===== src/rtl/result_uart_tx_if.sv =====
// Signal bundle between the solver result and the UART result reporter.
// The solver drives Done/Error/Answer; the reporter drives Tx/Busy/Sent.
interface result_uart_tx_if #(
    parameter int unsigned ANSWER_WIDTH = 64
);
    logic                    Done;
    logic                    Error;
    logic [ANSWER_WIDTH-1:0] Answer;
    logic                    Tx;
    logic                    Busy;
    logic                    Sent;

    modport master (output Done, Error, Answer, input Tx, Busy, Sent);
    modport slave  (input Done, Error, Answer, output Tx, Busy, Sent);
endinterface


===== src/rtl/result_uart_tx.sv =====
// Captures the solver result once per reset, converts it to decimal ASCII
// and sends it as one CR/LF-terminated line over an 8N1 UART.
module result_uart_tx #(
    parameter int unsigned CLK_FREQ_HZ  = 125000000,
    parameter int unsigned BAUD         = 115200,
    parameter int unsigned ANSWER_WIDTH = 64,
    parameter int unsigned MAX_DIGITS   = 20
) (
    input logic             Clk,
    input logic             Rst_n,
    result_uart_tx_if.slave bus
);
    localparam int unsigned CLKS_PER_BIT = (CLK_FREQ_HZ + BAUD / 2) / BAUD;
    localparam int unsigned CW = $clog2(CLKS_PER_BIT + 1);
    localparam int unsigned SW = $clog2(ANSWER_WIDTH + 1);
    localparam int unsigned IW = $clog2(MAX_DIGITS + 3);
    localparam int unsigned BW = 4 * MAX_DIGITS;

    typedef enum logic [1:0] {StIdle, StConvert, StSend, StFinished} state_e;

    state_e                  state_q, state_d;
    logic [ANSWER_WIDTH-1:0] bin_q, bin_d;
    logic [BW-1:0]           bcd_q, bcd_d, bcd_shift;
    logic                    err_q, err_d;
    logic [SW-1:0]           shift_cnt_q, shift_cnt_d;
    logic [CW-1:0]           baud_cnt_q, baud_cnt_d;
    logic [3:0]              bit_idx_q, bit_idx_d;
    logic [IW-1:0]           byte_idx_q, byte_idx_d;
    logic                    tx_q, tx_d;
    logic                    busy_q, busy_d;
    logic                    sent_q, sent_d;

    logic [3:0]    nib;
    logic          carry;
    logic [IW-1:0] ndig, nib_idx, last_idx;
    logic [3:0]    digit;
    logic [7:0]    cur_byte;

    // One double-dabble step: add-3 on nibbles >= 5, then shift in the next binary bit.
    always_comb begin
        bcd_shift = '0;
        nib       = '0;
        carry     = bin_q[ANSWER_WIDTH-1];
        for (int i = 0; i < MAX_DIGITS; i++) begin
            nib = bcd_q[4*i +: 4];
            if (nib >= 4'd5) nib = nib + 4'd3;
            bcd_shift[4*i +: 4] = {nib[2:0], carry};
            carry = nib[3];
        end
    end

    // Byte currently on the wire: significant digits, then CR, then LF.
    always_comb begin
        ndig = IW'(1);
        for (int i = 1; i < MAX_DIGITS; i++) begin
            if (bcd_q[4*i +: 4] != 4'd0) ndig = IW'(i + 1);
        end
        nib_idx = ndig - IW'(1) - byte_idx_q;
        digit   = 4'd0;
        for (int i = 0; i < MAX_DIGITS; i++) begin
            if (nib_idx == IW'(i)) digit = bcd_q[4*i +: 4];
        end
        last_idx = err_q ? IW'(4) : ndig + IW'(1);
        cur_byte = 8'h0A;
        if (err_q) begin
            case (byte_idx_q)
                IW'(0):  cur_byte = 8'h45;
                IW'(1):  cur_byte = 8'h52;
                IW'(2):  cur_byte = 8'h52;
                IW'(3):  cur_byte = 8'h0D;
                default: cur_byte = 8'h0A;
            endcase
        end else if (byte_idx_q < ndig) begin
            cur_byte = {4'h3, digit};
        end else if (byte_idx_q == ndig) begin
            cur_byte = 8'h0D;
        end
    end

    always_comb begin
        state_d     = state_q;
        bin_d       = bin_q;
        bcd_d       = bcd_q;
        err_d       = err_q;
        shift_cnt_d = shift_cnt_q;
        baud_cnt_d  = baud_cnt_q;
        bit_idx_d   = bit_idx_q;
        byte_idx_d  = byte_idx_q;
        tx_d        = tx_q;
        unique case (state_q)
            StIdle: begin
                tx_d = 1'b1;
                if (bus.Done || bus.Error) begin
                    bin_d       = bus.Answer;
                    err_d       = bus.Error;
                    bcd_d       = '0;
                    shift_cnt_d = '0;
                    if (bus.Error) begin
                        state_d    = StSend;
                        tx_d       = 1'b0;
                        baud_cnt_d = '0;
                        bit_idx_d  = '0;
                        byte_idx_d = '0;
                    end else begin
                        state_d = StConvert;
                    end
                end
            end
            StConvert: begin
                bcd_d       = bcd_shift;
                bin_d       = bin_q << 1;
                shift_cnt_d = shift_cnt_q + 1'b1;
                if (shift_cnt_q == SW'(ANSWER_WIDTH - 1)) begin
                    state_d    = StSend;
                    tx_d       = 1'b0;
                    baud_cnt_d = '0;
                    bit_idx_d  = '0;
                    byte_idx_d = '0;
                end
            end
            StSend: begin
                baud_cnt_d = baud_cnt_q + 1'b1;
                if (baud_cnt_q == CW'(CLKS_PER_BIT - 1)) begin
                    baud_cnt_d = '0;
                    if (bit_idx_q == 4'd9) begin
                        if (byte_idx_q == last_idx) begin
                            state_d = StFinished;
                            tx_d    = 1'b1;
                        end else begin
                            byte_idx_d = byte_idx_q + 1'b1;
                            bit_idx_d  = '0;
                            tx_d       = 1'b0;
                        end
                    end else begin
                        bit_idx_d = bit_idx_q + 1'b1;
                        tx_d      = (bit_idx_q == 4'd8) ? 1'b1 : cur_byte[bit_idx_q[2:0]];
                    end
                end
            end
            default: tx_d = 1'b1;
        endcase
        busy_d = (state_d == StConvert) || (state_d == StSend);
        sent_d = (state_d == StFinished);
    end

    always_ff @(posedge Clk) begin
        if (!Rst_n) begin
            state_q     <= StIdle;
            bin_q       <= '0;
            bcd_q       <= '0;
            err_q       <= 1'b0;
            shift_cnt_q <= '0;
            baud_cnt_q  <= '0;
            bit_idx_q   <= '0;
            byte_idx_q  <= '0;
            tx_q        <= 1'b1;
            busy_q      <= 1'b0;
            sent_q      <= 1'b0;
        end else begin
            state_q     <= state_d;
            bin_q       <= bin_d;
            bcd_q       <= bcd_d;
            err_q       <= err_d;
            shift_cnt_q <= shift_cnt_d;
            baud_cnt_q  <= baud_cnt_d;
            bit_idx_q   <= bit_idx_d;
            byte_idx_q  <= byte_idx_d;
            tx_q        <= tx_d;
            busy_q      <= busy_d;
            sent_q      <= sent_d;
        end
    end

    assign bus.Tx   = tx_q;
    assign bus.Busy = busy_q;
    assign bus.Sent = sent_q;
endmodule

===== src/flat_wrapper.sv =====
// flat-port wrapper written by rule: the top's interface ports become plain ports
module result_uart_tx_flat 
#(
    parameter int unsigned CLK_FREQ_HZ  = 125000000,
    parameter int unsigned BAUD         = 115200,
    parameter int unsigned ANSWER_WIDTH = 64,
    parameter int unsigned MAX_DIGITS   = 20
)
  (Clk, Rst_n, bus_Done, bus_Error, bus_Answer, bus_Tx, bus_Busy, bus_Sent);
  result_uart_tx_if #(.ANSWER_WIDTH(ANSWER_WIDTH)) bus_i ();
  input logic Clk;
  input logic Rst_n;
  input wire logic [$bits(bus_i.Done)-1:0] bus_Done;
  input wire logic [$bits(bus_i.Error)-1:0] bus_Error;
  input wire logic [$bits(bus_i.Answer)-1:0] bus_Answer;
  output wire logic [$bits(bus_i.Tx)-1:0] bus_Tx;
  output wire logic [$bits(bus_i.Busy)-1:0] bus_Busy;
  output wire logic [$bits(bus_i.Sent)-1:0] bus_Sent;
  assign bus_i.Done = bus_Done;
  assign bus_i.Error = bus_Error;
  assign bus_i.Answer = bus_Answer;
  assign bus_Tx = bus_i.Tx;
  assign bus_Busy = bus_i.Busy;
  assign bus_Sent = bus_i.Sent;
  result_uart_tx #(.CLK_FREQ_HZ(CLK_FREQ_HZ), .BAUD(BAUD), .ANSWER_WIDTH(ANSWER_WIDTH), .MAX_DIGITS(MAX_DIGITS)) u_core (.Clk(Clk), .Rst_n(Rst_n), .bus(bus_i));
endmodule

===== config.mk =====
export PLATFORM = ihp-sg13g2
export DESIGN_NAME = result_uart_tx_flat
export DESIGN_NICKNAME = d
export VERILOG_FILES = /design/src/rtl/result_uart_tx_if.sv /design/src/rtl/result_uart_tx.sv /design/src/flat_wrapper.sv
export SDC_FILE = /design/constraint.sdc
export NUM_CORES = 1
export LEC_CHECK = 0
export BUFFER_PORTS_ARGS = -buffer_cell sg13g2_buf_4
export CAP_MARGIN = 10
export CELL_PAD_IN_SITES_DETAIL_PLACEMENT = 1
export CELL_PAD_IN_SITES_GLOBAL_PLACEMENT = 1
export CORE_UTILIZATION = 50
export DETAILED_ROUTE_END_ITERATION = 8
export PLACE_DENSITY = 0.94
export SETUP_SLACK_MARGIN = 0.2
export SLEW_MARGIN = 20
export SYNTH_ARGS = -nofsm -noshare
export SYNTH_HDL_FRONTEND = slang
export SYNTH_SLANG_ARGS = --single-unit

===== constraint.sdc =====
create_clock -name Clk -period 3.8 [get_ports Clk]
set_input_delay 0.38 -clock Clk [delete_from_list [all_inputs] [get_ports Clk]]
set_output_delay 0.38 -clock Clk [all_outputs]
set_load 0.03 [all_outputs]

Word level (Yosys, flattened, before mapping). Cells that the tools add are included.

Bits in registers: 177. Input port bits: 68. Output and inout bits: 3. Logic and storage cells: 239.

Add/subtract/negate cells: 27. Magnitude comparators: 22. Eq/ne operators: 40. Multiplexer cells: 106. Reduce and logical (&&, ||, !) cells: 33.

Operators with widths (number): 4-bit 2-to-1 mux (53); 80-bit case mux with 2 select lines (1); 64-bit case mux with 2 select lines (1); 4-bit by 3-bit greater-or-equal comparator with 1-bit output, second input constant (20); 80-bit 2-to-1 mux (1); 4-bit by 2-bit adder with 4-bit output, second input constant (19); 4-bit nonzero test (19); 64-bit 2-to-1 mux (1); 5-bit 2-to-1 mux (12); 11-bit 2-to-1 mux (4); 5-bit by 4-bit == test with 1-bit output, second input constant (8); 11-bit case mux with 3 select lines (1); 7-bit case mux with 3 select lines (1); 5-bit by 2-bit == test with 1-bit output, second input constant (4); 5-bit by 3-bit == test with 1-bit output, second input constant (4); 5-bit == test, second input constant (4); 3-bit 2-to-1 mux (6); 2-bit 2-to-1 mux (8); 8-bit 2-to-1 mux (2); 5-bit case mux with 3 select lines (1); 7-bit case mux with 2 select lines (1); 4-bit case mux with 3 select lines (1); 11-bit by 1-bit adder with 11-bit output, second input constant (1); 11-bit == test, second input constant (1); 32 further kinds (54).

Logic depth before layout (Yosys ltp). Gate-level depths: netlist (run 1).

Depth after elaboration: 51. Gate-level depth with buffers: 17. Gate-level depth less buffers: 13.

Worst setup path before layout (run 1). OpenSTA, ideal clock, no wires.

Path kind: reg-to-reg. Start point: register u_core.bcd_q[25]. End point: register u_core.tx_q (netlist: u_core.bus.Tx). Setup time: 124 ps. Arrival time: 2013 ps. Data required time: 3676 ps. Slack: 1663 ps. Stages on the path, launching flop included: 17. Path buffers: 3. Period minus slack after synthesis: 2137 ps. Cells stage by stage: dfrbpq_1 -> buf_2 -> nor4_1 -> nand4_1 -> a21oi_2 -> o21ai_1 -> a221oi_1 -> buf_2 -> buf_2 -> mux2_1 -> a22oi_1 -> and3_1 -> a221oi_1 -> nor4_2 -> a21oi_1 -> nor4_2 -> o21ai_1.

Cells in the longest elaborated chain, start to end: 46. Elaborated cells on any way between the ends: 72. Classes of those cells: 3 x add/sub; 1 x order compare; 21 x eq/ne; 45 x mux; 2 x reduce/logical.

RTL lines: start: declaration (line result_uart_tx.sv:23) `logic [BW-1:0] bcd_q, bcd_d, bcd_shift;`; start signal: assignment (line result_uart_tx.sv:150) `bcd_q <= '0;`; start signal: assignment (line result_uart_tx.sv:162) `bcd_q <= bcd_d;`; 4-bit nonzero test (line result_uart_tx.sv:56) `if (bcd_q[4*i +: 4] != 4'd0) ndig = IW'(i + 1);`; 3-bit 2-to-1 mux (line result_uart_tx.sv:56); 4-bit 2-to-1 mux (8 in series) (line result_uart_tx.sv:56); 5-bit 2-to-1 mux (5 in series) (line result_uart_tx.sv:56); 5-bit by 1-bit subtractor with 5-bit output (line result_uart_tx.sv:58) `nib_idx = ndig - IW'(1) - byte_idx_q;`; 5-bit subtractor (line result_uart_tx.sv:58); 5-bit logical NOT (line result_uart_tx.sv:61) `if (nib_idx == IW'(i)) digit = bcd_q[4*i +: 4];`; 4-bit 2-to-1 mux (20 in series) (line result_uart_tx.sv:61); 8-bit 2-to-1 mux (line result_uart_tx.sv:73) `end else if (byte_idx_q < ndig) begin`; 8-bit 2-to-1 mux (line result_uart_tx.sv:65) `if (err_q) begin`; 1-bit binary-select mux with 3-bit select (line result_uart_tx.sv:136) `tx_d = (bit_idx_q == 4'd8) ? 1'b1 : cur_byte[bit_idx_q[2:0]];`; 1-bit 2-to-1 mux (not written as such) (line result_uart_tx.sv:136); 1-bit 2-to-1 mux (line result_uart_tx.sv:136); 1-bit 2-to-1 mux (*) (line result_uart_tx.sv:125) `if (bit_idx_q == 4'd9) begin`; 1-bit 2-to-1 mux (*) (line result_uart_tx.sv:123) `if (baud_cnt_q == CW'(CLKS_PER_BIT - 1)) begin`; 1-bit case mux with 3 select lines (*) (line result_uart_tx.sv:90) `unique case (state_q)`; end signal: assignment (line result_uart_tx.sv:168) `tx_q <= tx_d;`; end: declaration (line result_uart_tx.sv:29) `logic tx_q, tx_d;`.

Every way passes the cells marked *; elsewhere a longest branch is shown, timed or not. The select of a mux whose other input is x is not followed. A chain may end at the register's enable or synchronous reset.

Worst setup path after layout (run 1).
Start point: register u_core.bcd_q[4]. End point: register u_core.tx_q (netlist: u_core.bus.Tx).

Cells in the longest elaborated chain, start to end: 51. Elaborated cells on any way between the ends: 77. Classes of those cells: 3 x add/sub; 1 x order compare; 21 x eq/ne; 50 x mux; 2 x reduce/logical.

RTL lines (line): 4-bit nonzero test (result_uart_tx.sv:56); 2-bit 2-to-1 mux (2 in series) (result_uart_tx.sv:56); 3-bit 2-to-1 mux (4 in series) (result_uart_tx.sv:56); 4-bit 2-to-1 mux (8 in series) (result_uart_tx.sv:56); 5-bit 2-to-1 mux (5 in series) (result_uart_tx.sv:56); 5-bit by 1-bit subtractor with 5-bit output (result_uart_tx.sv:58); 5-bit subtractor (result_uart_tx.sv:58); 5-bit logical NOT (result_uart_tx.sv:61); 4-bit 2-to-1 mux (20 in series) (result_uart_tx.sv:61); 8-bit 2-to-1 mux (result_uart_tx.sv:73); 8-bit 2-to-1 mux (result_uart_tx.sv:65); 1-bit binary-select mux with 3-bit select (result_uart_tx.sv:136); 1-bit 2-to-1 mux (not written as such) (result_uart_tx.sv:136); 1-bit 2-to-1 mux (result_uart_tx.sv:136); 1-bit 2-to-1 mux (*) (result_uart_tx.sv:125); 1-bit 2-to-1 mux (*) (result_uart_tx.sv:123); 1-bit case mux with 3 select lines (*) (result_uart_tx.sv:90).

Marked as above.

==> impl_metrics.yaml, run 1 <==
power:
  power.total_w: 0.00500
  intPower_w: 0.00401
  ir_worst_vdd_uv: 7160
  clkPwrFrac_pct: 38.6
  power_frac_comb_pct: 8.6
  leakage_nw: 1040
  sw_frac_of_total_pct: 19.7
  p_seq_share_pct: 52.8
  power_density_mw_per_mm2: 207
  switching_power_w: 0.000983
sta:
  maxSlewViolCount: 0
  tightest_slew_ns: 0.449
  rsz0062_at_grt: "no"
  worst_slack_ns: 0.787
  hold_viol_final: 0
  tns_ns: 0
  finClkSkew_ns: 0.00903
  finalCritPeriodShare_pct: 79.3
  slew_headroom_pct: 82.1
  setup_viol: 0
  fin_crit_ns: 3.01
  drv_fanout: 1
  timing.fmax_ghz: 0.332
route:
  vias: 11600
  ant_nets: 0
  viasPerCell: 6.62
  drc_errors: 0
  dr.pass1.iters: 5
  routedWlPerCell_um: 29.5
  wl_mm: 51.6
  drt_iter0_drc: 819
cells_and_area:
  fillers: 2951
  n_antenna_cell: 0
  area_growth_pct: 13.8
  fin_util_pct: 57.6
  drive_gt1_share_pct: 9.14
  final_net_count: 1806
status:
  outcome: "complete, but fails checks"
  violations: "fanout limit"
floorplanning:
  die_w_um: 241
  n_tap_cell: 0
  die_h_um: 241
  core_area_mm2: 0.0419
  rows: 54
  io_pins: 71
  die_area_mm2: 0.0580
  start_util_pct: 50.6
global_routing:
  grt_pass1_vias: 11700
  grtUsagemetal4_pct: 0.437
  gr-usage-all-layers_pct: 11.8
  grtUsagemetal2_pct: 32.6
  antenna_found_initial: 0
  overflow: 0
  grt_busiest_layer: "Metal2"
  grt.metal3_usage_pct: 15.9
  grt_pass1_wl_mm: 81.7
  grt_max_degree: 17
placed_design:
  place_ws_ns: 0.931
  place_hpwl_mm: 34.8
  gp_congestion: 0.525
  port_buffers: 70
critical_path:
  critPathMaxStageDelay_ns: 0.26
  path_delay_family: "simple AND/OR/NAND/NOR gates"
  end_kind: "flop"
  crit_type: "reg -> reg"
  cp_slowest_cell: "a221oi_1"
  worst-path-buf-inv: 3
  worstPathRequired_ns: 4.05
  cp.arrival_ns: 3.26
  path_depth: 16
  crit_chain: "nor2_1 -> nand4_1 -> a21oi_2 -> o21ai_1 -> a221oi_1 -> buf_1 -> mux2_1 -> buf_1 -> buf_1 -> nand2_1 -> and3_1 -> nor3_1 -> nor3_2 -> a221oi_1 -> nor4_2 -> o21ai_1"
  critPathMostFrequentCell: "buf_1"
  cp_max_fo: 8
  start_kind: "flop"
  worst-r2r-cell-count: 16
synth:
  synth_top_cell_area_share_pct: 40.9
  ys_types: 41
  ys_ff_latch: 177
  synth_cells: 1494
  synth-seq-area-share_pct: 40.9
  yosysMostFrequentCell: "nand2_1"
  synthTopCellsByCount: "nand2_1, nor2_1, a21oi_1"
  synth.avg_cell_area_um2: 14.2
  syn-cell-area_mm2: 0.0212
  synthTopCellsByArea: "dfrbpq_1, a21oi_1, nand2_1"
  ys.flop_type: "dfrbpq_1"
  ys_warn_count: 1
  yosysTopAreaCell: "dfrbpq_1"
cts:
  ctsHoldBuffers: 0
  clkSlewWorstSetupHoldPaths_ns: 0.03
  tritoncts: "built"
  cts-root-buf: "buf_8"
  cts_sinks: 177
  cts.repair.resized: 0
  cts_inserted_buffers: 49
  clockBufferDepth: 3
  post-cts-setup-buffer-count: 0
  clock_latency_ns: 0.38
  htreeDepth: 5
hold_path:
  hold_class: "in -> reg"
  hold-path-cell-count: 3
run:
  cap_violations: 0
state kept, by name, indices dropped and copies added, names as in the netlist, 2 cells and up:
register and cells:
u_core.state_q 2, u_core.baud_cnt_q 11, u_core.bcd_q 80, u_core.byte_idx_q 5, u_core.shift_cnt_q 7, u_core.bin_q 64, u_core.bit_idx_q 4
logic make-up after synthesis:
logic type	Yosys count	synth area share, %
AO/OA/AOI/OAI	416	19.3
XOR/XNOR	43	2.94
buffers and inverters	186	8.94
flip-flops	177	40.9
multiplexers	29	2.49
other	1	0.0342
AND/OR/NAND/NOR	642	25.4
metrics by stage:
step / area, um^2 / cells / hold WS [ns]
6_report: 24100 / 1751 / 0.203
3_3_place_gp: 22600 / 1687 / 0.288
5_1_grt: 24100 / 1751 / 0.167
2_1_floorplan: 22500 / 1670 / 0.273
3_5_place_dp: 22600 / 1687 / 0.292
4_1_cts: 24100 / 1751 / 0.172
tightest hold or removal path: stages:
cell and delay, ns:
buf_4 0.08, nand2b_1 0.05, a21oi_1 0.04
placed cells by master, fill, tap and decap left out, types with 2 or more instances in the layout:
cell      count
a21o_1        9
inv_1        25
mux2_1       28
and3_1       13
nand3_1      38
buf_4        70
nor2_2        2
nor2b_1       9
nor4_1       10
nor3_2        3
or4_1         5
tiehi       177
nor2_1      216
buf_1       119
xor2_1        7
inv_2         3
buf_8        33
nand4_1      16
a221oi_1     13
and4_1        3
nand2b_1      8
nand3b_1      5
nand2_1     236
a21oi_1     189
xnor2_1      36
a21o_2        2
nand2_2       5
or2_1         2
o21ai_1     105
buf_16       16
and2_1       19
a21oi_2       8
a22oi_1      90
dfrbpq_1    177
nor4_2       14
nor3_1       35
layout make-up:
type	count	area (um^2)	share of cell area [%]
flip-flops and latches	177	8670	35.9
tie cells	177	1280	5.32
inverters	13	76.2	0.316
repair buffers	190	1890	7.83
multi-input cells	1130	10600	44.0
clock inverters	15	81.6	0.338
clock buffers	49	1500	6.23
path summary, 6_finish.rpt:
path / from / endpoint / slack [ns]
setup / recovery: u_core.bcd_q[4]$_SDFFE_PN0P_ / u_core.bus.Tx$_SDFFE_PN1P_ / 0.79
hold / removal: Rst_n / u_core.bus.Busy$_SDFF_PN0_ / 0.20
setup reg to reg: u_core.bcd_q[4]$_SDFFE_PN0P_ / u_core.bus.Tx$_SDFFE_PN1P_ / 0.79
hold reg to reg: u_core.bin_q[20]$_SDFFE_PN0P_ / u_core.bin_q[20]$_SDFFE_PN0P_ / 0.31
power groups by stage:
stage / combinational, W / sequential, W / clock (W)
final: 0.000430 / 0.00264 / 0.00193
after CTS: 0.000419 / 0.00264 / 0.00193
after global routing: 0.000474 / 0.00264 / 0.00202
after global placement: 0.000382 / 0.00265 / 0
after floorplan: 0.000262 / 0.00265 / 0
after detailed placement: 0.000398 / 0.00266 / 0
layer usage:
metal | routed length (um) | up-vias
Metal5 | 63 | -
Metal4 | 2700 | 11
Metal3 | 20100 | 425
Metal2 | 28700 | 5563
Metal1 | - | 5589
Power figures use the tool's default switching activity.
==> run 2, diff against run 1 <==
--- a/config.mk
+++ b/config.mk
@@ -9,9 +9,9 @@
 export CAP_MARGIN = 10
 export CELL_PAD_IN_SITES_DETAIL_PLACEMENT = 1
 export CELL_PAD_IN_SITES_GLOBAL_PLACEMENT = 1
-export CORE_UTILIZATION = 50
+export CORE_UTILIZATION = 49
 export DETAILED_ROUTE_END_ITERATION = 8
-export PLACE_DENSITY = 0.94
+export PLACE_DENSITY = 0.93
 export SETUP_SLACK_MARGIN = 0.2
 export SLEW_MARGIN = 20
 export SYNTH_ARGS = -nofsm -noshare
==> constraint.sdc (replaced) <==
create_clock -name Clk -period 3.1 [get_ports Clk]
set_input_delay 0.31 -clock Clk [delete_from_list [all_inputs] [get_ports Clk]]
set_output_delay 0.31 -clock Clk [all_outputs]
set_load 0.03 [all_outputs]
==> run 2 against run 1 <==
The run still ends with fanout limit unresolved. Global-route usage down 1.1 points. Design area up 0.41%. Total power grew 22%. Fmax grew 12%. Clock power is 21% higher. Wire length is 8.5% lower. Worst hold slack worse by 0.083 ns. Critical path depth did not move. Via count decreased by 3.1%. Critical endpoint unchanged. Largest cell class unchanged. Highest routed layer unchanged.
==> impl_metrics.yaml, run 2 (synthesized netlist as in run 1, its figures left out) <==
critical_path:
  worstPathRequired_ns: 3.37
  cp.arrival_ns: 2.97
  end_kind: "flop"
  cp_slowest_cell: "nor4_2"
  crit_type: "reg -> reg"
  critPathMostFrequentCell: "o21ai_1"
  start_kind: "flop"
  cp_max_fo: 8
  critPathMaxStageDelay_ns: 0.27
  crit_chain: "nor4_2 -> nand2_1 -> o21ai_1 -> o21ai_1 -> a221oi_1 -> buf_2 -> buf_1 -> buf_2 -> mux2_1 -> a22oi_1 -> and3_1 -> a221oi_1 -> nor2_1 -> a21oi_1 -> nor4_2 -> o21ai_1"
power:
  power_frac_comb_pct: 8.3
  intPower_w: 0.00492
  sw_frac_of_total_pct: 19.0
  clkPwrFrac_pct: 38.5
  ir_worst_vdd_uv: 5890
  leakage_nw: 1060
  power.total_w: 0.00607
  power_density_mw_per_mm2: 251
  switching_power_w: 0.00115
  p_seq_share_pct: 53.2
status:
  outcome: "complete, but fails checks"
  violations: "fanout limit"
hold_path:
  hold_class: "in -> reg"
route:
  routedWlPerCell_um: 26.8
  metal3_length_mm: 19.0
  drc_errors: 0
  vias: 11200
  metal2Wirelength_mm: 26.1
  ant_nets: 0
  dr.pass1.iters: 5
  viasPerCell: 6.37
  drt_iter0_drc: 716
  wl_mm: 47.2
  route.metal4.wl_mm: 2.05
global_routing:
  grt_max_degree: 17
  antenna_found_initial: 0
  gr-usage-all-layers_pct: 10.7
  grt_pass1_wl_mm: 76.1
  overflow: 0
  grt_pass1_vias: 11700
floorplanning:
  die_w_um: 243
  die_area_mm2: 0.0591
  start_util_pct: 50.1
  die_h_um: 243
  core_area_mm2: 0.0423
  n_tap_cell: 0
  rows: 54
  io_pins: 71
cts:
  cts_inserted_buffers: 49
  clkSlewWorstSetupHoldPaths_ns: 0.03
  cts_sinks: 177
  tritoncts: "built"
  clock_latency_ns: 0.39
  htreeDepth: 5
  cts-root-buf: "buf_8"
  clockBufferDepth: 3
cells_and_area:
  mostFrequentLayoutCell: "nand2_1"
  reg_top3: "u_core.bcd_q (80), u_core.bin_q (64), u_core.baud_cnt_q (11)"
  final_cell_mix: "nand2_1, nor2_1, a21oi_1"
  n_antenna_cell: 0
  largest_reg_flops: 80
  largest_register: "u_core.bcd_q"
  drive_gt1_share_pct: 9.42
  area_growth_pct: 14.3
  final_net_count: 1818
sta:
  finClkSkew_ns: 0.0280
  tightest_slew_ns: 0.353
  setup_viol: 0
  tns_ns: 0
  rsz0062_at_grt: "no"
  drv_fanout: 1
  maxSlewViolCount: 0
  timing.fmax_ghz: 0.371
  finalCritPeriodShare_pct: 87.0
  hold_viol_final: 0
  fin_crit_ns: 2.70
  slew_headroom_pct: 85.9
run:
  cap_violations: 0
placed_design:
  port_buffers: 70
  place_hpwl_mm: 34.1
  gp_congestion: 0.515
-- run 2: area by class of cell --
cell class | instances | area (um^2)
Clock inverter | 15 | 81.6
Timing Repair Buffer | 202 | 1990
Tie cell | 177 | 1280
Clock buffer | 49 | 1500
Multi-Input combinational cell | 1130 | 10600
Fill cell | 3000 | 18100
Inverter | 13 | 76.2
Sequential cell | 177 | 8670
-- run 2: per-layer routing --
layer   global-route usage (%)  up-vias  share of wire, %
Metal4                   0.185        4               4.3
Metal1                       -     5623                 -
Metal3                    15.2      345                40
Metal2                    28.6     5252                55
Metal5                       0        -             0.015
-- run 2: final timing paths --
kind / startpoint / endpoint / slack [ns] / cells past startpoint
worst max-delay path: u_core.bcd_q[37]$_SDFFE_PN0P_ / u_core.bus.Tx$_SDFFE_PN1P_ / 0.40 / 16
worst min register to register: u_core.bin_q[32]$_SDFFE_PN0P_ / u_core.bin_q[32]$_SDFFE_PN0P_ / 0.30 / 2
worst max register to register: u_core.bcd_q[37]$_SDFFE_PN0P_ / u_core.bus.Tx$_SDFFE_PN1P_ / 0.40 / 16
worst min-delay path: Rst_n / u_core.shift_cnt_q[4]$_SDFFE_PN0P_ / 0.12 / 3
-- run 2: power by group through the flow --
stage          combinational [W]  sequential, W  clock [W]
2_1_floorplan           0.000322        0.00324          0
3_3_place_gp            0.000465        0.00325          0
3_5_place_dp            0.000485        0.00326          0
4_1_cts                 0.000495        0.00323    0.00237
5_1_grt                 0.000563        0.00323    0.00248
6_report                0.000506        0.00323    0.00234
-- run 2: stage by stage --
| stage | setup slack, ns | util (%) | hold WS (ns) | instance area [um^2] | cells |
|---|---|---|---|---|---|
| 2_1_floorplan | 0.963 | - | 0.273 | 22500 | 1670 |
| 3_3_place_gp | 0.414 | 53.4 | 0.289 | 22600 | 1693 |
| 3_5_place_dp | 0.294 | 53.4 | 0.295 | 22600 | 1693 |
| 4_1_cts | 0.269 | 57.1 | 0.102 | 24200 | 1757 |
| 5_1_grt | 0.182 | 57.3 | 0.0389 | 24200 | 1763 |
| 6_report | 0.404 | 57.3 | 0.120 | 24200 | 1763 |
-- run 2: worst max-delay path, delay by kind of cell (launching register included) --
kind	cells	cell delay, ns
flops	1	0.26
compound gates	7	0.87
simple gates	5	0.79
mux	1	0.19
buf+inv	3	0.48
-- run 2: repair_timing --
action / 4_1_cts / 5_1_grt
setup buffers: 0 / 6
hold buffers: 0 / 0
setup endpoints to repair: 0 / 1
gates resized for setup: 0 / 1
